===== config.mk =====
export PLATFORM = asap7
export DESIGN_NAME = fixed_point_div_sequencer
export DESIGN_NICKNAME = d
export VERILOG_FILES = /design/src/rtl/fixed_point_div_sequencer.sv
export SDC_FILE = /design/constraint.sdc
export NUM_CORES = 1
export LEC_CHECK = 0
export BUFFER_PORTS_ARGS = -buffer_cell BUFx2_ASAP7_75t_R
export CAP_MARGIN = 20
export CORE_MARGIN = 1.2
export CORE_UTILIZATION = 28
export CORNER = WC
export CTS_CLUSTER_DIAMETER = 25
export DETAILED_ROUTE_END_ITERATION = 7
export SYNTH_ARGS = -nofsm -noshare
export SYNTH_HDL_FRONTEND = slang
export SYNTH_SLANG_ARGS = --single-unit

===== constraint.sdc =====
# times in ps, capacitances in fF
create_clock -name clk -period 460 [get_ports clk]
set_input_delay 23 -clock clk [delete_from_list [all_inputs] [get_ports clk]]
set_output_delay 23 -clock clk [all_outputs]
set_load 0.5 [all_outputs]

===== src/rtl/fixed_point_div_sequencer.sv =====
// rtl/fixed_point_div_sequencer.sv - operand/handshake sequencer around an iterative fixed-point divider
//
// Accepts a dividend/divisor pair, pulses the divider load and start strobes,
// waits ITER iteration cycles, captures quotient/overflow and holds them until
// the consumer takes the result.
//
// Ports:
//   clk, rst                  clock, asynchronous active-low reset
//   in_valid/in_ready/in_a/in_b  operand pair input handshake
//   dv_ld_a/dv_ld_b/dv_start  one-cycle strobes to the divider
//   dv_a/dv_b                 operands driven to the divider
//   dv_q/dv_ov                divider quotient and overflow flag
//   out_valid/out_ready       result handshake
//   out_q/out_ov/out_dz       captured quotient, overflow, divide-by-zero flag
//   busy                      high whenever the sequencer is not idle
//
// Optional feature: define DIV_ZERO_BYPASS_EN to short-circuit a zero divisor
// straight to the result state with a saturated quotient.
module fixed_point_div_sequencer #(
  parameter int ITER = 14
) (
  input  logic       clk,
  input  logic       rst,
  input  logic       in_valid,
  output logic       in_ready,
  input  logic [9:0] in_a,
  input  logic [9:0] in_b,
  output logic       dv_ld_a,
  output logic       dv_ld_b,
  output logic       dv_start,
  output logic [9:0] dv_a,
  output logic [9:0] dv_b,
  input  logic [9:0] dv_q,
  input  logic       dv_ov,
  output logic       out_valid,
  input  logic       out_ready,
  output logic [9:0] out_q,
  output logic       out_ov,
  output logic       out_dz,
  output logic       busy
);

  typedef enum logic [2:0] {IDLE, LOAD, START, RUN, DONE} state_t;

  localparam logic [3:0] LAST = 4'(ITER - 1);

  state_t     r_state;
  logic [3:0] r_cnt;
  logic [9:0] r_a;
  logic [9:0] r_b;
  logic [9:0] r_q;
  logic       r_ov;
  logic       r_ld;
  logic       r_start;
  logic       r_out_valid;
  logic       r_busy;
  logic       r_in_ready;
`ifdef DIV_ZERO_BYPASS_EN
  logic       r_dz;
`endif

  // All outputs come straight from registers that are updated together with
  // the state, so each strobe lines up exactly with its state.
  always_ff @(posedge clk or negedge rst) begin
    if (!rst) begin
      r_state     <= IDLE;
      r_cnt       <= 4'd0;
      r_a         <= 10'd0;
      r_b         <= 10'd0;
      r_q         <= 10'd0;
      r_ov        <= 1'b0;
      r_ld        <= 1'b0;
      r_start     <= 1'b0;
      r_out_valid <= 1'b0;
      r_busy      <= 1'b0;
      r_in_ready  <= 1'b0;
`ifdef DIV_ZERO_BYPASS_EN
      r_dz        <= 1'b0;
`endif
    end else begin
      case (r_state)
        IDLE: begin
          if (in_valid && r_in_ready) begin
            r_a        <= in_a;
            r_b        <= in_b;
            r_in_ready <= 1'b0;
            r_busy     <= 1'b1;
`ifdef DIV_ZERO_BYPASS_EN
            if (in_b == 10'd0) begin
              // Zero divisor: the divider is never touched.
              r_state     <= DONE;
              r_q         <= 10'h3FF;
              r_ov        <= 1'b1;
              r_dz        <= 1'b1;
              r_out_valid <= 1'b1;
            end else begin
              r_state <= LOAD;
              r_ld    <= 1'b1;
            end
`else
            r_state <= LOAD;
            r_ld    <= 1'b1;
`endif
          end else begin
            // Also raises in_ready on the first cycle out of reset.
            r_in_ready <= 1'b1;
          end
        end
        LOAD: begin
          r_ld    <= 1'b0;
          r_start <= 1'b1;
          r_state <= START;
        end
        START: begin
          r_start <= 1'b0;
          r_cnt   <= 4'd0;
          r_state <= RUN;
        end
        RUN: begin
          r_cnt <= r_cnt + 4'd1;
          if (r_cnt == LAST) begin
            r_q         <= dv_q;
            r_ov        <= dv_ov;
`ifdef DIV_ZERO_BYPASS_EN
            r_dz        <= 1'b0;
`endif
            r_out_valid <= 1'b1;
            r_state     <= DONE;
          end
        end
        DONE: begin
          if (out_ready) begin
            r_out_valid <= 1'b0;
            r_busy      <= 1'b0;
            r_in_ready  <= 1'b1;
            r_state     <= IDLE;
          end
        end
        default: r_state <= IDLE;
      endcase
    end
  end

  assign in_ready  = r_in_ready;
  assign dv_ld_a   = r_ld;
  assign dv_ld_b   = r_ld;
  assign dv_start  = r_start;
  assign dv_a      = r_a;
  assign dv_b      = r_b;
  assign out_valid = r_out_valid;
  assign out_q     = r_q;
  assign out_ov    = r_ov;
  assign busy      = r_busy;
`ifdef DIV_ZERO_BYPASS_EN
  assign out_dz    = r_dz;
`else
  assign out_dz    = 1'b0;
`endif

endmodule

# Word-level counts from Yosys, hierarchy flattened
# Index checks and enable logic that the tools add are counted.
# classes
add_sub_neg,1
n_eq_ne,8
muxes,15
reduce_logical,14
# ops
op,n
$pmux W3 S5,1
$pmux W1 S2,5
$reduce_bool A2 Y1,5
$mux W3,3
$reduce_and A3 Y1,3
$pmux W4 S2,1
$reduce_and A2 Y1,4
$eq A3 B2 Y1 const B,2
$ne A2 B2 Y1 const B,3
$mux W1,5
$add A4 B1 Y4 const B,1
$eq A4 B4 Y1 const B,1
$eq A3 B1 Y1 const B,1
$eq A3 B3 Y1 const B,1
$logic_not A3 Y1,1
$logic_and A1 B1 Y1,1
# word_totals
ff_bits,43
inputBits,35
output_inout_bits,38
wordCells,49

# Longest topological paths before layout
# Gate-level depths: netlist (run 1).
# depth
word_depth,3
mapped_depth,6

# Worst setup path after synthesis (run 1)
# OpenSTA, ideal clock, no wires.
# synth_timing
kind,register -> register
from,reg r_state[0]
to,reg r_ov (netlist: out_ov)
arrival_time_ps,302.8
t_required_ps,426.2
setup_slack_ps,123.4
path_stages_with_launch,6
n_path_buf,1
period_less_slack_ps,336.6
cell_sequence,DFFASRHQNx1 -> INVx4 -> AND3x4 -> BUFx12f -> AND3x1 -> AO21x2
# synth_via
elab_chain_len,2
# synth_lines
element,line_no,text
start: declaration,47,state_t r_state;
start signal: assignment,66,r_state <= IDLE;
start signal: assignment,101,r_state <= LOAD;
start signal: assignment,112,r_state <= START;
$eq A3 B2 Y1,81,case (r_state)
$reduce_and A2 Y1 (no line),n/a,
end signal: assignment,123,r_ov <= dv_ov;
end: declaration,52,logic r_ov;
# Every way passes these cells.
# A chain may end at the register's enable or synchronous reset.

# Worst setup path in the final report (run 1)
# layout_timing
from,reg r_state[0]
to,reg r_a[5] (netlist: dv_a[5])
# layout_via
elab_chain_len,2
# layout_lines
element,line_no,text
$logic_not A3 Y1,81,
$reduce_and A2 Y1 (no line),n/a,
end signal: assignment,84,r_a <= in_a;
end: declaration,49,logic [9:0] r_a;
# Every way passes these cells.

==> reports/metrics.cfg, run 1 <==
[pwr]
switching_share_pct = 30.4
p_per_area_mw_per_mm2 = 9160
ir_drop_uv = 3290
p_leak_nw = 408
clkPwrFrac_pct = 12.0
power.switching_w = 0.000114
internal_power_w = 0.000260
p_seq_share_pct = 43.5
p_comb_share_pct = 44.4

[setup_path]
cp-end-kind = register
rrSetupSlack_ps = 72
worstSetupPathType = register to register
cp.arrival_ps = 465
cp.required_ps = 537
crit_path_start_kind = register
crit_fanout = 22

[global_routing]
grt_usage_pct = 4.79
grt_pass1_wl_um = 1020
grt_max_degree = 38
overflow = 0
grt_pass1_vias = 2123

[timing]
rsz0062_at_grt = no
fmax_ghz = 2.58
slew_headroom_pct = 21.9
finClkSkew_ps = 8.23
tightest_slew_ps = 250
finalSetupViolCount = 0
period_share_pct = 84.3
hold_violations = 0
fin_crit_ps = 388
slew_violations = 0
tns_ps = 0

[cells_and_area]
multi_input_area_um2 = 9.72
diodes = 0
final_util_pct = 39.8
drive_above_1_share_pct = 52.8
ff_latch_area_um2 = 16.3
n_fill_cell = 538
syn_to_final_growth_pct = 36.2
finalNetCount = 379

[die]
die_h_um = 12.7
num_rows = 37
design.core.area_um2 = 102
start_util_pct = 29.2
die_x_um = 12.7
pin_count = 73
die_area_um2 = 162

[synthesis]
yosysSeqAreaShare_pct = 54.4
ys.flop_type = DFFASRHQNx1
synth.avg_cell_area_um2 = 0.150
ys_types = 27
yosys_warnings = 1
syn_area_um2 = 30.0
synth_seq_cells = 43
async_flop_share_pct = 100
netlist_instances = 200

[placed_design]
numPortBuffers = 71
dp_hpwl_um = 460
gp_congestion = 0.513

[route]
avgRoutedWirePerCell_um = 1.51
wl_um = 632
drtIter0Drc = 59
vias_per_cell = 5.26
drc = 0
antenna_left = 0
via_count = 2205
firstDrtPassIters = 3

[cts]
path_clk_slew_ps = 54
cts_resized = 0
cts_buffers = 5
cts_buffer_depth = 2
insertion_delay_ps = 81
cts_tree = built
cts_root_buf = BUFx2
clock_sinks = 43
h-tree-depth = 2

[job]
maxCapViolations = 0

[outcome]
status = finished, final reports clean

[min_path]
hold_path_class = input pin to async pin

worst max-delay path, stage by stage (launching register included):
cell and delay [ps]:
DFFASRHQNx1 144, AND5x2 119, INVx3 64, AO21x2 53
final cells by class:
type                       count  area share, %
sequential                    43           39.9
tie                           44           4.71
inverter                      45           5.21
tap                           74           5.29
clock buffer                   8           1.75
multi-input combinational     97           23.8
timing repair buffer         108           19.3
path summary, 6_finish.rpt:
path                                   startpoint               endpoint  cells after the start
max                        r_state[0]$_DFFE_PN0P_    dv_a[5]$_DFFE_PN0P_                      3
max in group asynchronous                     rst   out_q[1]$_DFFE_PN0P_                      3
min reg2reg                 out_valid$_DFFE_PN0P_  out_valid$_DFFE_PN0P_                      1
min in group clk                          dv_q[9]   out_q[9]$_DFFE_PN0P_                      4
max reg2reg                r_state[0]$_DFFE_PN0P_    dv_a[5]$_DFFE_PN0P_                      3
min                                           rst    dv_a[4]$_DFFE_PN0P_                      2
synthesized netlist by cell type (2+ instances only):
cell,instances,area (µm²)
DFFASRHQNx1,43,16.3
INVx1,40,1.75
AO21x2,30,3.06
AND2x2,20,1.75
AND3x1,14,1.22
BUFx6f,8,1.17
AO21x1,7,0.612
INVx3,4,0.292
NAND2x1,4,0.350
OA21x2,4,0.408
AND4x1,3,0.306
AOI21x1,3,0.350
BUFx2,3,0.219
OR3x1,3,0.262
OA211x2,2,0.233
power groups by stage:
stage / combinational, W / sequential [W] / clock (W)
CTS: 0.000169 / 0.000163 / 0.0000469
global placement: 0.000164 / 0.000165 / 0
floorplan: 0.000122 / 0.000162 / 0
detailed placement: 0.000164 / 0.000166 / 0
global route: 0.000178 / 0.000165 / 0.0000490
finish: 0.000166 / 0.000163 / 0.0000450
through the flow:
step | worst slack (ps) | area (µm²) | cells | hold WS (ps) | power, W
after global placement | 83.2 | 37.6 | 376 | 63.9 | 0.000329
after floorplan | 123 | 31.8 | 242 | -5.25 | 0.000284
after CTS | 69.1 | 40.8 | 419 | 3.06 | 0.000379
after global routing | 49.4 | 40.8 | 419 | 0.864 | 0.000392
final | 72.0 | 40.8 | 419 | 4.07 | 0.000374
after detailed placement | 75.0 | 37.6 | 376 | 64.1 | 0.000330
metal layers:
layer | wire length (µm) | global-route usage [%] | vias to the layer above
M1 | - | - | 866
M2 | 252 | 10.8 | 1165
M3 | 287 | 8.99 | 142
M4 | 68 | 2.15 | 32
M5 | 23 | 1.67 | 0
M6 | 0 | 0 | 0
M7 | 0 | 0 | -
state kept, by name (all words and copies together), names as in the netlist, 3 cells and up:
| signal | count |
|---|---|
| dv_a | 10 |
| dv_b | 10 |
| r_cnt | 4 |
| out_q | 10 |
| r_state | 3 |
kinds of logic (layout without fill, tap and decap cells):
group / count (synthesis) / in the layout / synth area share, %
flops: 43 / 43 / 54.4
simple gates: 49 / 49 / 16.0
compound gates: 48 / 48 / 16.4
buf+inv: 58 / 161 / 12.9
other cells: 2 / 44 / 0.292
cells in the final DEF, fill, tap and decap left out, drive strengths merged:
master	synthesis	routed
OA211	2	2
NAND2	5	5
OA21	4	4
AO221	1	1
AND5	1	1
INV	45	45
TIEHI	1	43
BUF	13	116
AO21	37	37
AND4	4	4
OR3	3	3
AND3	15	15
TIELO	1	1
AND2	21	21
AO32	1	1
AOI21	3	3
DFFASRHQN	43	43
what timing repair did:
| item | 4_1_cts | 5_1_grt |
|---|---|---|
| endpoints found under the hold margin | 70 | 0 |
| setup buffers | 0 | 0 |
| hold buffers | 35 | 0 |
Power figures use the tool's default switching activity.
==> run 2: changes to the inputs <==
==> constraint.sdc (replaced) <==
# times in ps, capacitances in fF
create_clock -name clk -period 360 [get_ports clk]
set_input_delay 18 -clock clk [delete_from_list [all_inputs] [get_ports clk]]
set_output_delay 18 -clock clk [all_outputs]
set_load 0.5 [all_outputs]
==> reports/metrics.cfg, run 2 (synthesis gave the netlist of run 1 again) <==
[pwr]
power_w = 0.000488  ; +31%
p_leak_nw = 440  ; +7.9%
ir_drop_uv = 3660  ; +11%
p_per_area_mw_per_mm2 = 11500  ; +25%

[placed_design]
post-place-ws_ps = 15.0  ; -59.9 ps
dp_cells = 382  ; +1.6%
dp_hpwl_um = 455  ; -1.2%
gp_congestion = 0.517  ; +0.74%
numPortBuffers = 71  ; unchanged

[die]
design.core.area_um2 = 102  ; unchanged
die_area_um2 = 162  ; unchanged
start_util_pct = 29.2  ; unchanged
pin_count = 73  ; unchanged
num_rows = 37  ; unchanged
die_x_um = 12.7  ; unchanged
die_h_um = 12.7  ; unchanged

[global_routing]
grt_max_degree = 24  ; -37%
overflow = 0  ; unchanged
grt_pass1_vias = 2248  ; +5.9%
grt_pass1_wl_um = 1050  ; +3.0%
grt_usage_pct = 4.86  ; +0.075 points

[cells_and_area]
final_cell_mix = BUFx2 (128), DFFASRHQNx1 (43), TIEHIx1 (43), INVx1 (40), AO21x2 (30)
drive_above_1_share_pct = 55.3  ; +2.6 points
syn_to_final_growth_pct = 41.9
diodes = 0  ; unchanged
finalNetCount = 399  ; +5.3%
fin_cells = 439  ; +4.8%
final_common_cell = BUFx2
n_fill_cell = 528  ; -1.9%

[setup_path]
crit_path_start_kind = register
crit_fanout = 14  ; -36%
cp.arrival_ps = 400  ; -65 ps
cp.required_ps = 415  ; -122 ps
worstSetupPathType = register to register
rrSetupSlack_ps = 14  ; -58 ps
cp-end-kind = register

[route]
via_count = 2273  ; +3.1%
antenna_left = 0  ; unchanged
wl_um = 635  ; +0.47%
vias_per_cell = 5.18  ; -1.6%
drtIter0Drc = 55  ; -6.8%
drc = 0  ; unchanged
firstDrtPassIters = 2  ; -1
avgRoutedWirePerCell_um = 1.45  ; -4.1%

[cts]
cts_tree = built
h-tree-depth = 2  ; unchanged
clock_sinks = 43  ; unchanged
cts_buffers = 5  ; unchanged
cts_setup_buffers = 0  ; unchanged
insertion_delay_ps = 83  ; +2 ps
cts_buffer_depth = 2  ; unchanged
cts_root_buf = BUFx2
path_clk_slew_ps = 66  ; +12 ps

[timing]
period_share_pct = 96.0  ; +12 points
slew_headroom_pct = 51.8  ; +30 points
tns_ps = 0  ; unchanged
hold_violations = 0  ; unchanged
fin_ws_ps = 14.5  ; -57.6 ps
tightest_slew_ps = 154  ; -95.7 ps
fmax_ghz = 2.89  ; +12%
fin_crit_ps = 346  ; -42.4 ps
rsz0062_at_grt = no
hold_ws_ps = 2.85  ; -1.23 ps
slew_violations = 0  ; unchanged
finClkSkew_ps = 10.4  ; +2.15 ps
finalSetupViolCount = 0  ; unchanged

[min_path]
hold_path_class = input pin to async pin

[outcome]
status = finished, final reports clean

[job]
maxCapViolations = 0  ; unchanged

-- run 2: cell count changes in the layout (fill, tap and decap cells not counted), sizes merged --
cell / previous run / this run
NAND2: 5 / 6
BUF: 116 / 133
INV: 45 / 47
-- run 2: metrics by stage --
stage | area (µm²) | util [%]
finish | 42.5 | 41.5
CTS | 42.4 | 41.4
floorplan | 31.8 | -
global placement | 38.1 | 37.2
global route | 42.5 | 41.5
detailed placement | 38.1 | 37.2
-- run 2: worst max-delay path: stages (launching register included) --
cell         delay, ps
DFFASRHQNx1        110
INVx3               18
AND5x2              95
BUFx6f              46
AND2x2              29
AO21x2              23
-- run 2: path summary, 6_finish.rpt --
check | start | cells after the start | end
worst min register to register | busy$_DFFE_PN0P_ | 1 | busy$_DFFE_PN0P_
max in group asynchronous | rst | 4 | out_q[0]$_DFFE_PN0P_
min in group clk | out_ready | 5 | r_state[2]$_DFFE_PN0P_
worst min-delay path | rst | 4 | r_state[2]$_DFFE_PN0P_
worst max register to register | in_ready$_DFFE_PN0P_ | 5 | dv_a[2]$_DFFE_PN0P_
worst max-delay path | in_ready$_DFFE_PN0P_ | 5 | dv_a[2]$_DFFE_PN0P_
-- run 2: power by group --
part / internal [W] / total [W] / leakage (nW) / switching (W)
clock network: 0.0000229 / 0.0000593 / 11.8 / 0.0000364
registers: 0.000185 / 0.000204 / 98.3 / 0.0000198
logic: 0.000128 / 0.000225 / 330 / 0.0000959
-- run 2: layout make-up --
type	instances	area (µm²)	share of cell area [%]
tie cells	44	1.92	4.53
well taps	74	2.16	5.07
clock buffers	6	0.569	1.34
flip-flops and latches	43	16.3	38.3
clock inverters	2	0.175	0.411
multi-input cells	98	9.87	23.2
inverters	45	2.13	5.01
repair buffers	127	9.40	22.1
-- run 2: layer usage --
layer	global-route usage, %	up-vias	wire length [µm]
M7	0	-	0
M4	2.20	31	65
M5	1.34	0	24
M1	-	907	-
M2	10.9	1207	262
M3	9.38	128	282
M6	0	0	0
-- run 2: repair_timing --
item / 4_1_cts / 5_1_grt
resized for setup: 0 / 1
hold buffers: 48 / 0
setup endpoints to repair: 0 / 10
endpoints found under the hold margin: 59 / 0
